`config.mk`:
```
export PLATFORM = ihp-sg13g2
export DESIGN_NAME = axicb_slv_switch_wr_flat
export DESIGN_NICKNAME = d
export VERILOG_FILES = /design/src/rtl/axicb_slv_switch_wr_if.sv /design/src/rtl/axicb_slv_switch_wr.sv /design/src/flat_wrapper.sv
export SDC_FILE = /design/constraint.sdc
export NUM_CORES = 1
export LEC_CHECK = 0
export ABC_CLOCK_PERIOD_IN_PS = 3000
export BUFFER_PORTS_ARGS = -buffer_cell sg13g2_buf_2
export CORE_UTILIZATION = 50
export DETAILED_ROUTE_END_ITERATION = 16
export GPL_TIMING_DRIVEN = 0
export HOLD_SLACK_MARGIN = 0.1
export PLACE_DENSITY = 0.81
export SETUP_SLACK_MARGIN = 0.4
export SLEW_MARGIN = 20
export SYNTH_ARGS = -nofsm -noshare
export SYNTH_HDL_FRONTEND = slang
export SYNTH_SLANG_ARGS = --single-unit
```
`constraint.sdc`:
```
create_clock -name aclk -period 3 [get_ports aclk]
set_input_delay 0.75 -clock aclk [delete_from_list [all_inputs] [get_ports aclk]]
set_output_delay 0.75 -clock aclk [all_outputs]
set_load 0.05 [all_outputs]
```
`src/rtl/axicb_slv_switch_wr_if.sv`:
```
// AW/W/B bundle between one crossbar master and the write-path slave switch, plus the switch's per-slave ports.
// The slave modport is the switch's view; the master modport is whatever drives and consumes both sides.
interface axicb_slv_switch_wr_if #(
    parameter int SLV_NB = 4,
    parameter int AWCH_W = 24,
    parameter int WCH_W  = 8,
    parameter int BCH_W  = 10
);
    logic                    i_awvalid;
    logic                    i_awready;
    logic [AWCH_W-1:0]       i_awch;
    logic                    i_wvalid;
    logic                    i_wready;
    logic                    i_wlast;
    logic [WCH_W-1:0]        i_wch;
    logic                    i_bvalid;
    logic                    i_bready;
    logic [BCH_W-1:0]        i_bch;

    logic [SLV_NB-1:0]       o_awvalid;
    logic [SLV_NB-1:0]       o_awready;
    logic [AWCH_W-1:0]       o_awch;
    logic [SLV_NB-1:0]       o_wvalid;
    logic [SLV_NB-1:0]       o_wready;
    logic                    o_wlast;
    logic [WCH_W-1:0]        o_wch;
    logic [SLV_NB-1:0]       o_bvalid;
    logic [SLV_NB-1:0]       o_bready;
    logic [SLV_NB*BCH_W-1:0] o_bch;

    modport slave (
        input  i_awvalid, i_awch, i_wvalid, i_wlast, i_wch, i_bready,
               o_awready, o_wready, o_bvalid, o_bch,
        output i_awready, i_wready, i_bvalid, i_bch,
               o_awvalid, o_awch, o_wvalid, o_wlast, o_wch, o_bready
    );

    modport master (
        output i_awvalid, i_awch, i_wvalid, i_wlast, i_wch, i_bready,
               o_awready, o_wready, o_bvalid, o_bch,
        input  i_awready, i_wready, i_bvalid, i_bch,
               o_awvalid, o_awch, o_wvalid, o_wlast, o_wch, o_bready
    );
endinterface

```
`src/rtl/axicb_slv_switch_wr.sv`:
```
// Write-path slave switch: decodes AW to a slave port, steers W bursts in AW order, round-robins B back.
// Latency: AW/W/B are combinational passthroughs; a DECERR B appears 1 cycle after the error burst's last beat.
// Backpressure: AW stalls on full route FIFO; W stalls on empty FIFO or busy DECERR slot; B grant held until taken.
module axicb_slv_switch_wr #(
    parameter int AXI_ADDR_W = 16,
    parameter int AXI_ID_W   = 8,
    parameter int SLV_NB     = 4,
    parameter logic [AXI_ADDR_W-1:0] SLV0_START_ADDR = 'h0000,
    parameter logic [AXI_ADDR_W-1:0] SLV0_END_ADDR   = 'h0FFF,
    parameter logic [AXI_ADDR_W-1:0] SLV1_START_ADDR = 'h1000,
    parameter logic [AXI_ADDR_W-1:0] SLV1_END_ADDR   = 'h1FFF,
    parameter logic [AXI_ADDR_W-1:0] SLV2_START_ADDR = 'h2000,
    parameter logic [AXI_ADDR_W-1:0] SLV2_END_ADDR   = 'h2FFF,
    parameter logic [AXI_ADDR_W-1:0] SLV3_START_ADDR = 'h3000,
    parameter logic [AXI_ADDR_W-1:0] SLV3_END_ADDR   = 'h3FFF,
    parameter int ROUTE_DEPTH = 8,
    parameter int AWCH_W      = 24,
    parameter int WCH_W       = 8,
    parameter int BCH_W       = 10
) (
    input  logic aclk,
    input  logic aresetn,
    input  logic srst,
    axicb_slv_switch_wr_if.slave bus
);
    localparam int NB_REQ = SLV_NB + 1;
    localparam int GW     = $clog2(NB_REQ);
    localparam int RA_W   = $clog2(ROUTE_DEPTH);
    localparam int RT_W   = SLV_NB + 1 + AXI_ID_W;
    localparam logic [GW-1:0] ERR_IDX = GW'(SLV_NB);
    localparam logic [AXI_ADDR_W-1:0] SLV_START [4] =
        '{SLV0_START_ADDR, SLV1_START_ADDR, SLV2_START_ADDR, SLV3_START_ADDR};
    localparam logic [AXI_ADDR_W-1:0] SLV_END [4] =
        '{SLV0_END_ADDR, SLV1_END_ADDR, SLV2_END_ADDR, SLV3_END_ADDR};

    logic                  en;
    logic [AWCH_W-1:0]     aw_dat;
    logic [WCH_W-1:0]      w_dat;
    logic [AXI_ADDR_W-1:0] aw_addr;
    logic [AXI_ID_W-1:0]   aw_id;
    logic [SLV_NB-1:0]     aw_sel;
    logic                  aw_miss;
    logic                  aw_push;

    logic [RT_W-1:0]       rt_mem [ROUTE_DEPTH];
    logic [RA_W:0]         rt_wr, rt_rd;
    logic                  route_full, rt_vld;
    logic [RT_W-1:0]       rt_head;
    logic [SLV_NB-1:0]     rt_sel;
    logic                  rt_err;
    logic [AXI_ID_W-1:0]   rt_id;
    logic                  w_hs, w_pop;

    logic                  err_b_valid;
    logic [AXI_ID_W-1:0]   err_b_id;
    logic [BCH_W-1:0]      err_bch;

    logic [NB_REQ-1:0]     b_req;
    logic [GW-1:0]         b_ptr, b_lock_idx, rr_grant, b_grant;
    logic                  b_locked, rr_found, b_hs;
    int                    rr_idx;
    logic [BCH_W-1:0]      b_dat;

    // Outputs are forced idle while either reset is held, not just after the next edge.
    assign en = aresetn & ~srst;

    assign aw_dat  = bus.i_awch;
    assign w_dat   = bus.i_wch;
    assign aw_id   = aw_dat[AXI_ID_W-1:0];
    assign aw_addr = aw_dat[AXI_ID_W +: AXI_ADDR_W];

    always_comb begin
        aw_sel  = '0;
        aw_miss = 1'b1;
        for (int x = 0; x < SLV_NB; x++) begin
            if (aw_miss && aw_addr >= SLV_START[x] && aw_addr <= SLV_END[x]) begin
                aw_sel[x] = 1'b1;
                aw_miss   = 1'b0;
            end
        end
    end

    assign bus.o_awvalid = {SLV_NB{en & bus.i_awvalid & ~route_full}} & aw_sel;
    assign bus.i_awready = en & ~route_full & (aw_miss | (|(bus.o_awready & aw_sel)));
    assign bus.o_awch    = aw_dat;
    assign aw_push       = bus.i_awvalid & bus.i_awready;

    // Route FIFO: one entry per accepted AW, retired by the last W beat of its burst.
    assign route_full = (rt_wr[RA_W] != rt_rd[RA_W]) && (rt_wr[RA_W-1:0] == rt_rd[RA_W-1:0]);
    assign rt_vld     = (rt_wr != rt_rd);
    assign rt_head    = rt_mem[rt_rd[RA_W-1:0]];
    assign rt_sel     = rt_head[RT_W-1 -: SLV_NB];
    assign rt_err     = rt_head[AXI_ID_W];
    assign rt_id      = rt_head[AXI_ID_W-1:0];

    always_ff @(posedge aclk) begin
        if (aw_push) begin
            rt_mem[rt_wr[RA_W-1:0]] <= {aw_sel, aw_miss, aw_id};
        end
    end

    always_comb begin
        bus.o_wvalid = '0;
        bus.i_wready = 1'b0;
        if (en && rt_vld) begin
            if (rt_err) begin
                bus.i_wready = ~err_b_valid;
            end else begin
                bus.o_wvalid = {SLV_NB{bus.i_wvalid}} & rt_sel;
                bus.i_wready = |(bus.o_wready & rt_sel);
            end
        end
    end

    assign bus.o_wlast = bus.i_wlast;
    assign bus.o_wch   = w_dat;
    assign w_hs        = bus.i_wvalid & bus.i_wready;
    assign w_pop       = w_hs & bus.i_wlast;

    assign err_bch = BCH_W'({2'b11, err_b_id});
    assign b_req   = {err_b_valid, bus.o_bvalid};

    always_comb begin
        rr_grant = b_ptr;
        rr_found = 1'b0;
        rr_idx   = 0;
        for (int k = 0; k < NB_REQ; k++) begin
            rr_idx = int'(b_ptr) + k;
            if (rr_idx >= NB_REQ) rr_idx = rr_idx - NB_REQ;
            if (!rr_found && b_req[rr_idx]) begin
                rr_grant = GW'(rr_idx);
                rr_found = 1'b1;
            end
        end
    end

    // A stalled grant is pinned so a late lower-index request cannot swap the payload under the master.
    assign b_grant      = b_locked ? b_lock_idx : rr_grant;
    assign bus.i_bvalid = en & b_req[b_grant];
    assign bus.i_bch    = b_dat;
    assign b_hs         = bus.i_bvalid & bus.i_bready;

    always_comb begin
        b_dat        = err_bch;
        bus.o_bready = '0;
        for (int g = 0; g < SLV_NB; g++) begin
            if (b_grant == GW'(g)) begin
                b_dat           = bus.o_bch[g*BCH_W +: BCH_W];
                bus.o_bready[g] = en & bus.i_bready;
            end
        end
    end

    always_ff @(posedge aclk or negedge aresetn) begin
        if (!aresetn) begin
            rt_wr       <= '0;
            rt_rd       <= '0;
            err_b_valid <= 1'b0;
            err_b_id    <= '0;
            b_ptr       <= '0;
            b_locked    <= 1'b0;
            b_lock_idx  <= '0;
        end else if (srst) begin
            rt_wr       <= '0;
            rt_rd       <= '0;
            err_b_valid <= 1'b0;
            err_b_id    <= '0;
            b_ptr       <= '0;
            b_locked    <= 1'b0;
            b_lock_idx  <= '0;
        end else begin
            if (aw_push) rt_wr <= rt_wr + 1'b1;
            if (w_pop)   rt_rd <= rt_rd + 1'b1;

            if (b_hs && b_grant == ERR_IDX) begin
                err_b_valid <= 1'b0;
            end
            if (w_pop && rt_err) begin
                err_b_valid <= 1'b1;
                err_b_id    <= rt_id;
            end

            if (b_hs) begin
                b_ptr    <= (b_grant == ERR_IDX) ? '0 : b_grant + 1'b1;
                b_locked <= 1'b0;
            end else begin
                b_locked   <= bus.i_bvalid;
                b_lock_idx <= b_grant;
            end
        end
    end
endmodule
```
`src/flat_wrapper.sv`:
```
// flat-port wrapper written by rule: the top's interface ports become plain ports
module axicb_slv_switch_wr_flat 
#(
    parameter int AXI_ADDR_W = 16,
    parameter int AXI_ID_W   = 8,
    parameter int SLV_NB     = 4,
    parameter logic [AXI_ADDR_W-1:0] SLV0_START_ADDR = 'h0000,
    parameter logic [AXI_ADDR_W-1:0] SLV0_END_ADDR   = 'h0FFF,
    parameter logic [AXI_ADDR_W-1:0] SLV1_START_ADDR = 'h1000,
    parameter logic [AXI_ADDR_W-1:0] SLV1_END_ADDR   = 'h1FFF,
    parameter logic [AXI_ADDR_W-1:0] SLV2_START_ADDR = 'h2000,
    parameter logic [AXI_ADDR_W-1:0] SLV2_END_ADDR   = 'h2FFF,
    parameter logic [AXI_ADDR_W-1:0] SLV3_START_ADDR = 'h3000,
    parameter logic [AXI_ADDR_W-1:0] SLV3_END_ADDR   = 'h3FFF,
    parameter int ROUTE_DEPTH = 8,
    parameter int AWCH_W      = 24,
    parameter int WCH_W       = 8,
    parameter int BCH_W       = 10
)
  (aclk, aresetn, srst, bus_i_awvalid, bus_i_awch, bus_i_wvalid, bus_i_wlast, bus_i_wch, bus_i_bready, bus_o_awready, bus_o_wready, bus_o_bvalid, bus_o_bch, bus_i_awready, bus_i_wready, bus_i_bvalid, bus_i_bch, bus_o_awvalid, bus_o_awch, bus_o_wvalid, bus_o_wlast, bus_o_wch, bus_o_bready);
  axicb_slv_switch_wr_if #(.SLV_NB(SLV_NB), .AWCH_W(AWCH_W), .WCH_W(WCH_W), .BCH_W(BCH_W)) bus_i ();
  input  logic aclk;
  input  logic aresetn;
  input  logic srst;
  input wire logic [$bits(bus_i.i_awvalid)-1:0] bus_i_awvalid;
  input wire logic [$bits(bus_i.i_awch)-1:0] bus_i_awch;
  input wire logic [$bits(bus_i.i_wvalid)-1:0] bus_i_wvalid;
  input wire logic [$bits(bus_i.i_wlast)-1:0] bus_i_wlast;
  input wire logic [$bits(bus_i.i_wch)-1:0] bus_i_wch;
  input wire logic [$bits(bus_i.i_bready)-1:0] bus_i_bready;
  input wire logic [$bits(bus_i.o_awready)-1:0] bus_o_awready;
  input wire logic [$bits(bus_i.o_wready)-1:0] bus_o_wready;
  input wire logic [$bits(bus_i.o_bvalid)-1:0] bus_o_bvalid;
  input wire logic [$bits(bus_i.o_bch)-1:0] bus_o_bch;
  output wire logic [$bits(bus_i.i_awready)-1:0] bus_i_awready;
  output wire logic [$bits(bus_i.i_wready)-1:0] bus_i_wready;
  output wire logic [$bits(bus_i.i_bvalid)-1:0] bus_i_bvalid;
  output wire logic [$bits(bus_i.i_bch)-1:0] bus_i_bch;
  output wire logic [$bits(bus_i.o_awvalid)-1:0] bus_o_awvalid;
  output wire logic [$bits(bus_i.o_awch)-1:0] bus_o_awch;
  output wire logic [$bits(bus_i.o_wvalid)-1:0] bus_o_wvalid;
  output wire logic [$bits(bus_i.o_wlast)-1:0] bus_o_wlast;
  output wire logic [$bits(bus_i.o_wch)-1:0] bus_o_wch;
  output wire logic [$bits(bus_i.o_bready)-1:0] bus_o_bready;
  assign bus_i.i_awvalid = bus_i_awvalid;
  assign bus_i.i_awch = bus_i_awch;
  assign bus_i.i_wvalid = bus_i_wvalid;
  assign bus_i.i_wlast = bus_i_wlast;
  assign bus_i.i_wch = bus_i_wch;
  assign bus_i.i_bready = bus_i_bready;
  assign bus_i.o_awready = bus_o_awready;
  assign bus_i.o_wready = bus_o_wready;
  assign bus_i.o_bvalid = bus_o_bvalid;
  assign bus_i.o_bch = bus_o_bch;
  assign bus_i_awready = bus_i.i_awready;
  assign bus_i_wready = bus_i.i_wready;
  assign bus_i_bvalid = bus_i.i_bvalid;
  assign bus_i_bch = bus_i.i_bch;
  assign bus_o_awvalid = bus_i.o_awvalid;
  assign bus_o_awch = bus_i.o_awch;
  assign bus_o_wvalid = bus_i.o_wvalid;
  assign bus_o_wlast = bus_i.o_wlast;
  assign bus_o_wch = bus_i.o_wch;
  assign bus_o_bready = bus_i.o_bready;
  axicb_slv_switch_wr #(.AXI_ADDR_W(AXI_ADDR_W), .AXI_ID_W(AXI_ID_W), .SLV_NB(SLV_NB), .SLV0_START_ADDR(SLV0_START_ADDR), .SLV0_END_ADDR(SLV0_END_ADDR), .SLV1_START_ADDR(SLV1_START_ADDR), .SLV1_END_ADDR(SLV1_END_ADDR), .SLV2_START_ADDR(SLV2_START_ADDR), .SLV2_END_ADDR(SLV2_END_ADDR), .SLV3_START_ADDR(SLV3_START_ADDR), .SLV3_END_ADDR(SLV3_END_ADDR), .ROUTE_DEPTH(ROUTE_DEPTH), .AWCH_W(AWCH_W), .WCH_W(WCH_W), .BCH_W(BCH_W)) u_core (.aclk(aclk), .aresetn(aresetn), .srst(srst), .bus(bus_i));
endmodule
```
`ihp-sg13g2_excerpts/config.mk`:
```
# From ihp-sg13g2/config.mk (excerpt)
# A value set with ?= is a default, which the design's own settings replace.
export DONT_USE_CELLS += \
sg13g2_lgcp_1 \
sg13g2_sighold \
sg13g2_slgcp_1 \
sg13g2_dfrbp_2
export IO_PLACER_V ?= Metal2
export IO_PLACER_H ?= Metal3
export MIN_ROUTING_LAYER    ?= Metal2
export MAX_ROUTING_LAYER    ?= Metal5
```
`ihp-sg13g2_excerpts/tech.lef`:
```
# From ihp-sg13g2/lef/sg13g2_tech.lef (excerpt)
LAYER Metal1
  TYPE ROUTING ;
  DIRECTION HORIZONTAL ;
  PITCH 0.42 ;
  WIDTH 0.16 ;
END Metal1
LAYER Metal2
  TYPE ROUTING ;
  DIRECTION VERTICAL ;
  PITCH 0.48 ;
  WIDTH 0.20 ;
END Metal2
LAYER Metal3
  TYPE ROUTING ;
  DIRECTION HORIZONTAL ;
  PITCH 0.42 ;
  WIDTH 0.20 ;
END Metal3
LAYER Metal4
  TYPE ROUTING ;
  DIRECTION VERTICAL ;
  PITCH 0.48 ;
  WIDTH 0.20 ;
END Metal4
LAYER Metal5
  TYPE ROUTING ;
  DIRECTION HORIZONTAL ;
  PITCH 0.42 ;
  WIDTH 0.20 ;
END Metal5
# From ihp-sg13g2/lef/sg13g2_stdcell.lef (excerpt)
SITE CoreSite
  CLASS CORE ;
  SIZE 0.48 BY 3.78 ;
END CoreSite
```
`ihp-sg13g2_excerpts/setRC.tcl`:
```
# From ihp-sg13g2/setRC.tcl (excerpt)
# Resistance in kohm and capacitance in pF, per um of wire. Final timing uses extracted values instead.
set_layer_rc -layer Metal2 -resistance 2.53519E-03 -capacitance 1.69121E-04
set_layer_rc -layer Metal3 -resistance 1.54329E-03 -capacitance 1.82832E-04
set_layer_rc -layer Metal4 -resistance 6.31424E-04 -capacitance 1.66454E-04
set_layer_rc -layer Metal5 -resistance 6.84051E-04 -capacitance 8.57431E-05
set_wire_rc -signal -resistance 2.07259E-03 -capacitance 1.73072E-04
set_wire_rc -clock -resistance 2.48603E-03 -capacitance 1.44812E-04
```
`ihp-sg13g2_excerpts/cells.lib`:
```
/* Excerpt of the cell library that the flow read, with its values unchanged. It holds, for a
   selection of cell families, the type with the most instances after synthesis (run 1). Some cells
   of the worst setup path after layout (run 1) are included. Delay tables are given for some arcs
   of that path. Other cells, attributes and tables are omitted. */
/* ihp-sg13g2/lib/sg13g2_stdcell_typ_1p20V_25C.lib */
library (sg13g2_stdcell_typ_1p20V_25C) {
  delay_model : table_lookup;
  capacitive_load_unit (1,pf);
  leakage_power_unit : "1pW";
  time_unit : "1ns";
  voltage_unit : "1V";
  nom_temperature : 25;
  nom_voltage : 1.2;
  operating_conditions (sg13g2_stdcell_typ_1p20V_25C) {
    process : 1;
    temperature : 25;
    voltage : 1.2;
  }
  lu_table_template (TIMING_DELAY_7x7ds1) {
    variable_1 : input_net_transition;
    variable_2 : total_output_net_capacitance;
  }
  cell (sg13g2_buf_1) {
    area : 7.2576;
    cell_leakage_power : 110.317;
    pin (X) {
      direction : "output";
      function : "A";
    }
    pin (A) {
      direction : "input";
      capacitance : 0.00226339;
    }
  }
  cell (sg13g2_buf_4) {
    area : 14.5152;
    pin (X) {
      direction : "output";
      function : "A";
      timing () {
        related_pin : "A";
        timing_sense : positive_unate;
        timing_type : combinational;
        cell_rise (TIMING_DELAY_7x7ds1) {
          index_1 ("0.0186, 0.0966, 0.174, 0.3294, 0.6408, 1.263, 2.5074");
          index_2 ("0.001, 0.0936, 0.156, 0.2592, 0.432, 0.72, 1.2");
          values ( \
            "0.0708627, 0.146472, 0.190494, 0.262318, 0.382614, 0.582578, 0.915767", \
            "0.112562, 0.189354, 0.233147, 0.305124, 0.425221, 0.625319, 0.958699", \
            "0.142069, 0.221334, 0.264958, 0.336668, 0.456993, 0.657009, 0.989728", \
            "0.186016, 0.270647, 0.313167, 0.384914, 0.504516, 0.704125, 1.03711", \
            "0.250398, 0.343617, 0.387176, 0.458528, 0.576566, 0.774763, 1.10751", \
            "0.343592, 0.452729, 0.497676, 0.567669, 0.685707, 0.882699, 1.21466", \
            "0.476174, 0.609273, 0.659483, 0.731131, 0.84833, 1.04444, 1.3752" \
          );
        }
      }
    }
    pin (A) {
      direction : "input";
      capacitance : 0.00370215;
    }
  }
  cell (sg13g2_dfrbpq_1) {
    area : 48.9888;
    cell_leakage_power : 510.516;
    pin (Q) {
      direction : "output";
      function : "IQ";
    }
    pin (CLK) {
      direction : "input";
      capacitance : 0.00276968;
    }
    pin (D) {
      direction : "input";
      capacitance : 0.00141962;
    }
    pin (RESET_B) {
      direction : "input";
      capacitance : 0.00508666;
    }
    ff (IQ,IQN) {
      clear : "RESET_B'";
      clocked_on : "CLK";
      next_state : "D";
    }
  }
  cell (sg13g2_mux2_1) {
    area : 18.144;
    cell_leakage_power : 246.339;
    pin (X) {
      direction : "output";
      function : "(!S*A0)+(S*A1)";
    }
    pin (A0) {
      direction : "input";
      capacitance : 0.00278055;
    }
    pin (A1) {
      direction : "input";
      capacitance : 0.00288461;
    }
    pin (S) {
      direction : "input";
      capacitance : 0.00505031;
    }
  }
  cell (sg13g2_nor2_1) {
    area : 7.2576;
    cell_leakage_power : 82.9235;
    pin (Y) {
      direction : "output";
      function : "!(A+B)";
    }
    pin (A) {
      direction : "input";
      capacitance : 0.00304068;
    }
    pin (B) {
      direction : "input";
      capacitance : 0.00291906;
    }
  }
  cell (sg13g2_o21ai_1) {
    area : 9.072;
    cell_leakage_power : 126.64;
    pin (Y) {
      direction : "output";
      function : "!((A1+A2)*B1)";
    }
    pin (A1) {
      direction : "input";
      capacitance : 0.00337155;
    }
    pin (A2) {
      direction : "input";
      capacitance : 0.0033406;
    }
    pin (B1) {
      direction : "input";
      capacitance : 0.00320963;
    }
  }
  cell (sg13g2_or2_1) {
    area : 9.072;
    pin (X) {
      direction : "output";
      function : "(A+B)";
      timing () {
        related_pin : "B";
        timing_sense : positive_unate;
        timing_type : combinational;
        cell_fall (TIMING_DELAY_7x7ds1) {
          index_1 ("0.0186, 0.0966, 0.174, 0.3294, 0.6408, 1.263, 2.5074");
          index_2 ("0.001, 0.0234, 0.039, 0.0648, 0.108, 0.18, 0.3");
          values ( \
            "0.0860163, 0.150795, 0.186651, 0.244755, 0.340859, 0.500857, 0.767174", \
            "0.117977, 0.183621, 0.219802, 0.277703, 0.373874, 0.533891, 0.800031", \
            "0.140645, 0.207804, 0.244218, 0.302437, 0.398807, 0.558768, 0.825166", \
            "0.173712, 0.24389, 0.280525, 0.338969, 0.435678, 0.595908, 0.862273", \
            "0.219241, 0.296161, 0.333912, 0.39195, 0.488291, 0.648049, 0.914875", \
            "0.278542, 0.368128, 0.406942, 0.465618, 0.561354, 0.720658, 0.987016", \
            "0.355177, 0.464747, 0.507278, 0.568846, 0.667107, 0.827075, 1.09223" \
          );
        }
      }
    }
    pin (A) {
      direction : "input";
      capacitance : 0.00246875;
    }
    pin (B) {
      direction : "input";
      capacitance : 0.00229712;
    }
  }
}
```
Use of the excerpt's cells after synthesis (run 1)
Instances and area
  dfrbpq_1: number 128, total area 6270.6 um^2
  mux2_1: number 109, total area 1977.7 um^2
  buf_1: number 76, total area 551.6 um^2
  nor2_1: number 43, total area 312.1 um^2
  o21ai_1: number 41, total area 372.0 um^2
  buf_4: number 11, total area 159.7 um^2
  or2_1: number 5, total area 45.4 um^2
  types not in the excerpt (30): number 295, total area 4125.6 um^2
  total: number 708, total area 13814.5 um^2

Worst setup path after layout (run 1), arc by arc
With extracted wires. A load is pins plus wire; the timer also models wire resistance, so a delay can differ from the table's value at that load.
Launch
  kind: input-to-output
  input arrival: 0.7500 ns
Arcs
  buf_16: pins A -> X, edges fall -> fall, wire delay to the input 0.0002 ns, slew at the input 0.0003 ns, fanout 6, load capacitance 0.0244 pF, arc delay 0.0586 ns
  mux2_1: pins A1 -> X, edges fall -> fall, wire delay to the input 0.0002 ns, slew at the input 0.0199 ns, fanout 1, load capacitance 0.0053 pF, arc delay 0.1119 ns
  mux4_1: pins A3 -> X, edges fall -> fall, wire delay to the input 0.0000 ns, slew at the input 0.0405 ns, fanout 3, load capacitance 0.0138 pF, arc delay 0.2265 ns
  or2_1: pins B -> X, edges fall -> fall, wire delay to the input 0.0002 ns, slew at the input 0.0715 ns, fanout 2, load capacitance 0.0071 pF, arc delay 0.1255 ns
  a22oi_1: pins A1 -> Y, edges fall -> rise, wire delay to the input 0.0000 ns, slew at the input 0.0393 ns, fanout 1, load capacitance 0.0096 pF, arc delay 0.1124 ns
  buf_4: pins A -> X, edges rise -> rise, wire delay to the input 0.0002 ns, slew at the input 0.1217 ns, fanout 6, load capacitance 0.0328 pF, arc delay 0.1486 ns
  a21oi_2: pins A2 -> Y, edges rise -> fall, wire delay to the input 0.0005 ns, slew at the input 0.0511 ns, fanout 2, load capacitance 0.0094 pF, arc delay 0.0709 ns
  and2_1: pins B -> X, edges fall -> fall, wire delay to the input 0.0001 ns, slew at the input 0.0570 ns, fanout 1, load capacitance 0.0083 pF, arc delay 0.0977 ns
  a221oi_1: pins B1 -> Y, edges fall -> rise, wire delay to the input 0.0001 ns, slew at the input 0.0362 ns, fanout 2, load capacitance 0.0106 pF, arc delay 0.1882 ns
  buf_4: pins A -> X, edges rise -> rise, wire delay to the input 0.0002 ns, slew at the input 0.1954 ns, fanout 2, load capacitance 0.0140 pF, arc delay 0.1593 ns
  buf_8: pins A -> X, edges rise -> rise, wire delay to the input 0.0001 ns, slew at the input 0.0391 ns, fanout 4, load capacitance 0.0192 pF, arc delay 0.0729 ns
  mux2_1: pins S -> X, edges rise -> fall, wire delay to the input 0.0003 ns, slew at the input 0.0237 ns, fanout 1, load capacitance 0.0047 pF, arc delay 0.1516 ns
  a221oi_1: pins A1 -> Y, edges fall -> rise, wire delay to the input 0.0000 ns, slew at the input 0.0389 ns, fanout 2, load capacitance 0.0106 pF, arc delay 0.2002 ns
  o21ai_1: pins A1 -> Y, edges rise -> fall, wire delay to the input 0.0001 ns, slew at the input 0.1929 ns, fanout 1, load capacitance 0.0034 pF, arc delay 0.1053 ns
  a21o_2: pins A2 -> X, edges fall -> fall, wire delay to the input 0.0000 ns, slew at the input 0.0593 ns, fanout 1, load capacitance 0.0127 pF, arc delay 0.1621 ns
  buf_8: pins A -> X, edges fall -> fall, wire delay to the input 0.0002 ns, slew at the input 0.0436 ns, fanout 1, load capacitance 0.0599 pF, arc delay 0.0950 ns
At the end point
  arrival: 2.8407 ns
  data required time: 2.2500 ns
  setup slack: -0.5907 ns

==> results of run 1 <==
cell type report:
class                      count  area (um^2)  share of cell area
buffer                       108         1250              0.0668
timing repair buffer         213         2340               0.125
clock buffer                  49         1500              0.0805
inverter                      16         90.7             0.00485
multi-input combinational    455         6480               0.347
sequential                   128         6270               0.336
tie                          104          755              0.0404
worst max-delay path, cell delays in order:
cell,delay (ps)
buf_16,60
mux2_1,110
mux4_1,230
or2_1,130
a22oi_1,110
buf_4,150
a21oi_2,70
and2_1,100
a221oi_1,190
buf_4,160
buf_8,70
mux2_1,150
a221oi_1,200
o21ai_1,110
a21o_2,160
buf_8,100
routing by layer:
metal	vias up	global-route usage
Metal1	3241	-
Metal2	2964	0.265
Metal3	238	0.150
Metal4	2	0.00397
Metal5	-	0
report_power, final:
| group | internal, mW | switching [mW] | total, mW |
|---|---|---|---|
| Combinational | 0.708 | 0.596 | 1.30 |
| Sequential | 2.41 | 0.0280 | 2.44 |
| Clock | 1.58 | 0.620 | 2.20 |
synth_stat cells (10+ instances only):
| master | count | area [um^2] |
|---|---|---|
| xnor2_1 | 13 | 189 |
| nand2_1 | 39 | 283 |
| inv_1 | 15 | 81.6 |
| mux2_1 | 109 | 1980 |
| buf_1 | 76 | 552 |
| nor2b_1 | 11 | 99.8 |
| buf_4 | 11 | 160 |
| nand3_1 | 14 | 127 |
| nand2b_1 | 10 | 90.7 |
| dfrbpq_1 | 128 | 6270 |
| and2_1 | 32 | 290 |
| o21ai_1 | 41 | 372 |
| nor2_1 | 43 | 312 |
| a221oi_1 | 14 | 203 |
| mux4_1 | 38 | 1450 |
| buf_2 | 15 | 136 |
| a21oi_1 | 24 | 218 |
logic make-up (layout without fill, tap and decap cells):
kind of cell / count (synthesis) / count (layout) / share of synthesized area
AO/OA/AOI/OAI: 98 / 98 / 0.0739
XOR/XNOR: 16 / 16 / 0.0168
buffers and inverters: 124 / 386 / 0.0812
flip-flops: 128 / 128 / 0.454
multiplexers: 147 / 147 / 0.248
other: 1 / 104 / 0.000525
AND/OR/NAND/NOR: 194 / 194 / 0.126
how the worst max path moves through the flow:
stage / startpoint / end / depth (start not counted)
global placement: bus_o_bvalid[0] / bus_i_bch[2] / 14
floorplan: bus_o_bvalid[3] / bus_i_bch[2] / 14
detailed placement: bus_o_bvalid[0] / bus_i_bch[4] / 16
finish: bus_o_bvalid[3] / bus_i_bch[2] / 16
CTS: bus_o_bvalid[3] / bus_i_bch[2] / 16
global route: u_core.b_ptr[0]$_DFFE_PN0P_ / bus_i_bch[2] / 19
per-stage QoR:
step | setup TNS [ps] | cell area (um^2) | cells | util
2_1_floorplan | -1670 | 14700 | 811 | -
3_3_place_gp | -6040 | 15700 | 924 | 0.583
3_5_place_dp | -14130 | 16000 | 969 | 0.595
5_1_grt | -8520 | 18700 | 1073 | 0.694
6_report | -6840 | 18700 | 1073 | 0.694
4_1_cts | -5340 | 18400 | 1061 | 0.683
repair_timing:
action                                  in CTS  in global routing
hold buffers                                 0                  0
resized for setup                           88                 34
pin swaps                                   21                 19
setup buffers                               43                 12
endpoints found under the setup margin      69                 29
sequential cells by signal (all words and copies together) (netlist names):
| signal | cells |
|---|---|
| u_core.b_locked | 1 |
| u_core.rt_wr | 4 |
| u_core.rt_mem | 104 |
| u_core.rt_rd | 4 |
| u_core.b_ptr | 3 |
| u_core.err_b_id | 8 |
| u_core.b_lock_idx | 3 |
| u_core.err_b_valid | 1 |
==> key figures, run 1 <==
STA
  • Setup-failing EPs final: 15
  • Tmin final: 3590 ps
  • Slew margin rel.: 0.838
  • Worst Skew: 4.30 ps
  • Slew Limit Fails: 0
  • Max-fanout violation count: 1
  • Hold WS: 284 ps
  • Final hold viol count: 0
  • Worst slew pin tran: 407 ps
  • Final period util: 1.20
  • RSZ-0062 raised after global routing: true
  • Fmax: 0.278 GHz
  • Setup WS post-layout: -591 ps

Clock tree
  • Worst-Skew Late Latency: 360 ps
  • CTS clk-pin slew, worst paths: 20 ps
  • CTS Buf Count: 49
  • Htree depth: 5
  • Clock sink count: 128
  • Max Root-Sink Buffers: 3
  • CTS root buffer: buf_8
  • CTS tree: built

Finish
  • Area delta synth->final: 35.3%
  • Fillers: 1139
  • Share of layout cells above drive strength 1: 0.245
  • Leading cell types in the layout, fill and taps excluded: buf_1, dfrbpq_1, buf_2
  • Most common cell after layout, fill and taps aside: buf_1
  • ANT cells: 0
  • Nets@finish: 1166

Global route
  • Initial antenna violation count: 0
  • Residual overflow from global routing: 0
  • Vias in the first global route: 6634
  • First-pass GRT wire length: 46900 um
  • Largest net degree at the start of global routing: 17
  • Global-route usage over all layers: 0.102

Die
  • Chip height: 201 um
  • Row count: 43
  • Core area: 26900 um^2
  • Ports: 149
  • Die width: 201 um
  • Die area: 40500 um^2
  • Starting Density: 0.513
  • Tapcells: 0

Hold path
  • Worst Hold Class: reg -> reg
  • Hold depth: 2
  • Hold path startpoint: u_core.rt_mem[1][12]$_DFFE_PP_
  • Hold EP: u_core.rt_mem[1][12]$_DFFE_PP_

Pwr
  • Pwr/cell area: 318 nW/um^2
  • Leakage: 689 nW
  • Tot Pwr: 5.94 mW
  • Peak supply drop: 0.00380 V

Status
  • Status: finished, violations left
  • Failing checks: fanout limit, setup timing

Synthesis
  • Syn Inst Count: 708
  • Post-Syn Area: 13800 um^2
  • Synth warnings: 1
  • Synthesized flop and latch total: 128
  • Distinct cell type count of the synthesized netlist: 37
  • Mean Syn Cell Area: 19.5 um^2
  • Synth Flop Type: dfrbpq_1
  • Sequential area share after synthesis: 0.454

Route
  • Remaining DRCs: 0
  • DR WL Metal3: 13300 um
  • Routed WL per cell: 29.3 um
  • Post-DR vias/cell: 6.01
  • Metal4 wire length: 1410 um
  • Wl on Metal2: 16700 um
  • Antenna-violating nets left: 0
  • Post-Route WL: 31400 um
  • Initial DRC Count: 387
  • Max Used Layer: Metal5
  • Vias: 6445
  • DR pass1 iterations: 4

Critical path
  • Startpoint types: input pin
  • Crit path DAT: 2840 ps
  • R2r worst-path depth: 22
  • R2r endpoint: u_core.b_ptr[2]$_DFFE_PN0P_
  • CP Capture Type: primary output
  • Worst r2r src: u_core.b_ptr[0]$_DFFE_PN0P_
  • Worst-path fanout max: 6
  • Critical path class: in -> out
  • Reg2Reg Setup Slack: 360 ps
  • Required time worst endpoint: 2250 ps

Placed design
  • Pre-CTS setup slack: -1020 ps
  • Port Buffers: 113
  • Dpl hpwl: 22800 um
  • GP Congestion: 0.523

Flow run
  • Max_cap viols: 0
No activity file was read; power rests on OpenSTA's default activity.
==> run 2: changes to the inputs <==
--- a/config.mk
+++ b/config.mk
@@ -5,13 +5,13 @@
 export SDC_FILE = /design/constraint.sdc
 export NUM_CORES = 1
 export LEC_CHECK = 0
-export ABC_CLOCK_PERIOD_IN_PS = 3000
+export ABC_CLOCK_PERIOD_IN_PS = 3550
 export BUFFER_PORTS_ARGS = -buffer_cell sg13g2_buf_2
 export CORE_UTILIZATION = 50
 export DETAILED_ROUTE_END_ITERATION = 16
 export GPL_TIMING_DRIVEN = 0
 export HOLD_SLACK_MARGIN = 0.1
-export PLACE_DENSITY = 0.81
+export PLACE_DENSITY = 0.78
 export SETUP_SLACK_MARGIN = 0.4
 export SLEW_MARGIN = 20
 export SYNTH_ARGS = -nofsm -noshare
==> constraint.sdc (replaced) <==
create_clock -name aclk -period 3.55 [get_ports aclk]
set_input_delay 0.8875 -clock aclk [delete_from_list [all_inputs] [get_ports aclk]]
set_output_delay 0.8875 -clock aclk [all_outputs]
set_load 0.05 [all_outputs]
==> key figures, run 2 (synthesis gave the netlist of run 1 again) <==
Placed design
  • Dpl hpwl: 22700 um (-0.27%)
  • GP Congestion: 0.519 (-0.82%)
  • Post-place instance area: 16000 um^2 (unchanged)
  • Post-Place Cells: 969 (unchanged)
  • Pre-CTS setup slack: -712 ps (+309 ps)
  • Port Buffers: 113 (unchanged)

Pwr
  • Leakage: 678 nW (-1.6%)
  • Tot Pwr: 5.11 mW (-14%)
  • Pwr/cell area: 271 nW/um^2 (-15%)
  • Peak supply drop: 0.00460 V (+21%)

Critical path
  • Crit path DAT: 3060 ps (+220 ps)
  • Worst-path fanout max: 6 (unchanged)
  • Required time worst endpoint: 2660 ps (+410 ps)
  • Most used cell, CP: buf_1
  • CP Capture Type: primary output
  • Delay of the slowest critical-path stage: 150 ps (-80 ps)
  • Critical path class: in -> out
  • Worst r2r src: u_core.b_ptr[0]$_DFFE_PN0P_
  • R2r endpoint: u_core.b_lock_idx[0]$_DFFE_PN0P_
  • R2r worst-path depth: 27 (+23%)
  • Slowest cell on the critical path: a221oi_1
  • Reg2Reg Setup Slack: 370 ps (about the same)
  • Startpoint types: input pin

Global route
  • Global-route usage over all layers: 0.104 (+0.00224)
  • First-pass GRT wire length: 47600 um (+1.6%)
  • Residual overflow from global routing: 0 (unchanged)
  • Initial antenna violation count: 0 (unchanged)
  • Vias in the first global route: 6673 (+0.59%)
  • Largest net degree at the start of global routing: 17 (unchanged)

Clock tree
  • Clock sink count: 128 (unchanged)
  • Htree depth: 5 (unchanged)
  • Worst-Skew Late Latency: 370 ps (about the same)
  • CTS Buf Count: 49 (unchanged)
  • CTS clk-pin slew, worst paths: 20 ps (about the same)
  • CTS Hold Bufs: 0 (unchanged)
  • Max Root-Sink Buffers: 3 (unchanged)
  • CTS tree: built
  • CTS root buffer: buf_8

STA
  • Setup TNS Final: -5060 ps (+1790 ps)
  • Tmin final: 3950 ps
  • Setup WS post-layout: -399 ps (+192 ps)
  • Final period util: 1.11
  • Slew Limit Fails: 0 (unchanged)
  • Worst Skew: 6.80 ps (+2.50 ps)
  • Setup-failing EPs final: 15 (unchanged)
  • Final hold viol count: 0 (unchanged)
  • Max-fanout violation count: 1 (unchanged)
  • Fmax: 0.253 GHz
  • Slew margin rel.: 0.831 (-0.00629)
  • Worst slew pin tran: 423 ps (+15.8 ps)
  • RSZ-0062 raised after global routing: true
  • Hold WS: 283 ps (-1.37 ps)

Finish
  • Leading cell types in the layout, fill and taps excluded: buf_1, dfrbpq_1, buf_2
  • ANT cells: 0 (unchanged)
  • Post-layout util: 0.702 (+0.00728)
  • Most common cell after layout, fill and taps aside: buf_1
  • Nets@finish: 1193 (+2.3%)
  • Non-Filler Instances: 1100 (+2.5%)
  • Max reg flops: 104 (unchanged)
  • Post-route cell area: 18900 um^2 (+1.0%)
  • Share of layout cells above drive strength 1: 0.242 (-0.00329)
  • Area delta synth->final: 36.7%

Die
  • Chip height: 201 um (unchanged)
  • Core area: 26900 um^2 (unchanged)
  • Ports: 149 (unchanged)
  • Die width: 201 um (unchanged)
  • Die area: 40500 um^2 (unchanged)
  • Starting Density: 0.513 (unchanged)
  • Tapcells: 0 (unchanged)
  • Row count: 43 (unchanged)

Route
  • Vias: 6584 (+2.2%)
  • Remaining DRCs: 0 (unchanged)
  • Post-Route WL: 31900 um (+1.7%)
  • DR WL Metal3: 13400 um (+0.86%)
  • Metal4 wire length: 1920 um (+36%)
  • Wl on Metal2: 16600 um (-0.44%)
  • Antenna-violating nets left: 0 (unchanged)
  • Routed WL per cell: 29.0 um (-0.78%)
  • DR pass1 iterations: 5 (+1)
  • Post-DR vias/cell: 5.99 (-0.35%)
  • Initial DRC Count: 520 (+34%)

Hold path
  • Worst Hold Class: reg -> reg
  • Hold depth: 2 (unchanged)
  • Hold path startpoint: u_core.rt_mem[1][12]$_DFFE_PP_
  • Hold EP: u_core.rt_mem[1][12]$_DFFE_PP_

Status
  • Status: finished, violations left
  • Failing checks: fanout limit, setup timing

Flow run
  • Max_cap viols: 0 (unchanged)
[run 2: worst max-delay path: cells and delay by family]
| family | cells | cell delay (ps) |
|---|---|---|
| buf+inv | 16 | 1220 |
| compound gates | 4 | 500 |
| simple gates | 5 | 470 |
[run 2: layout make-up]
cell class / instances / area, um^2
multi-input cells: 455 / 6500
inverters: 16 / 88.9
tie cells: 104 / 755
plain buffers: 108 / 1240
fillers: 1121 / 8030
repair buffers: 240 / 2530
flip-flops and latches: 128 / 6270
clock buffers: 49 / 1500
[run 2: worst max path at each step]
stage / start / end / cells after the start
after CTS: bus_o_bvalid[3] / bus_i_bch[2] / 16
final: bus_o_bvalid[0] / bus_o_bready[2] / 25
after global routing: bus_o_bvalid[0] / bus_o_bready[0] / 25
after floorplan: bus_o_bvalid[3] / bus_i_bch[2] / 14
after global placement: bus_o_bvalid[0] / bus_i_bch[2] / 14
after detailed placement: bus_o_bvalid[0] / bus_i_bch[4] / 16
[run 2: what timing repair did]
| action | 4_1_cts | 5_1_grt |
|---|---|---|
| pin swaps | 19 | 11 |
| setup buffers | 70 | 12 |
| resized for setup | 94 | 18 |
| setup endpoints to repair | 25 | 28 |
[run 2: per-layer routing]
metal / track usage / up-vias / part of all wire
Metal5: 0 / - / 0.00028
Metal2: 0.267 / 2981 / 0.52
Metal1: - / 3297 / -
Metal3: 0.156 / 302 / 0.42
Metal4: 0.00507 / 4 / 0.060
[run 2: power by group]
part / switching, mW / internal (mW)
clock: 0.529 / 1.33
combinational: 0.532 / 0.652
sequential: 0.0240 / 2.04
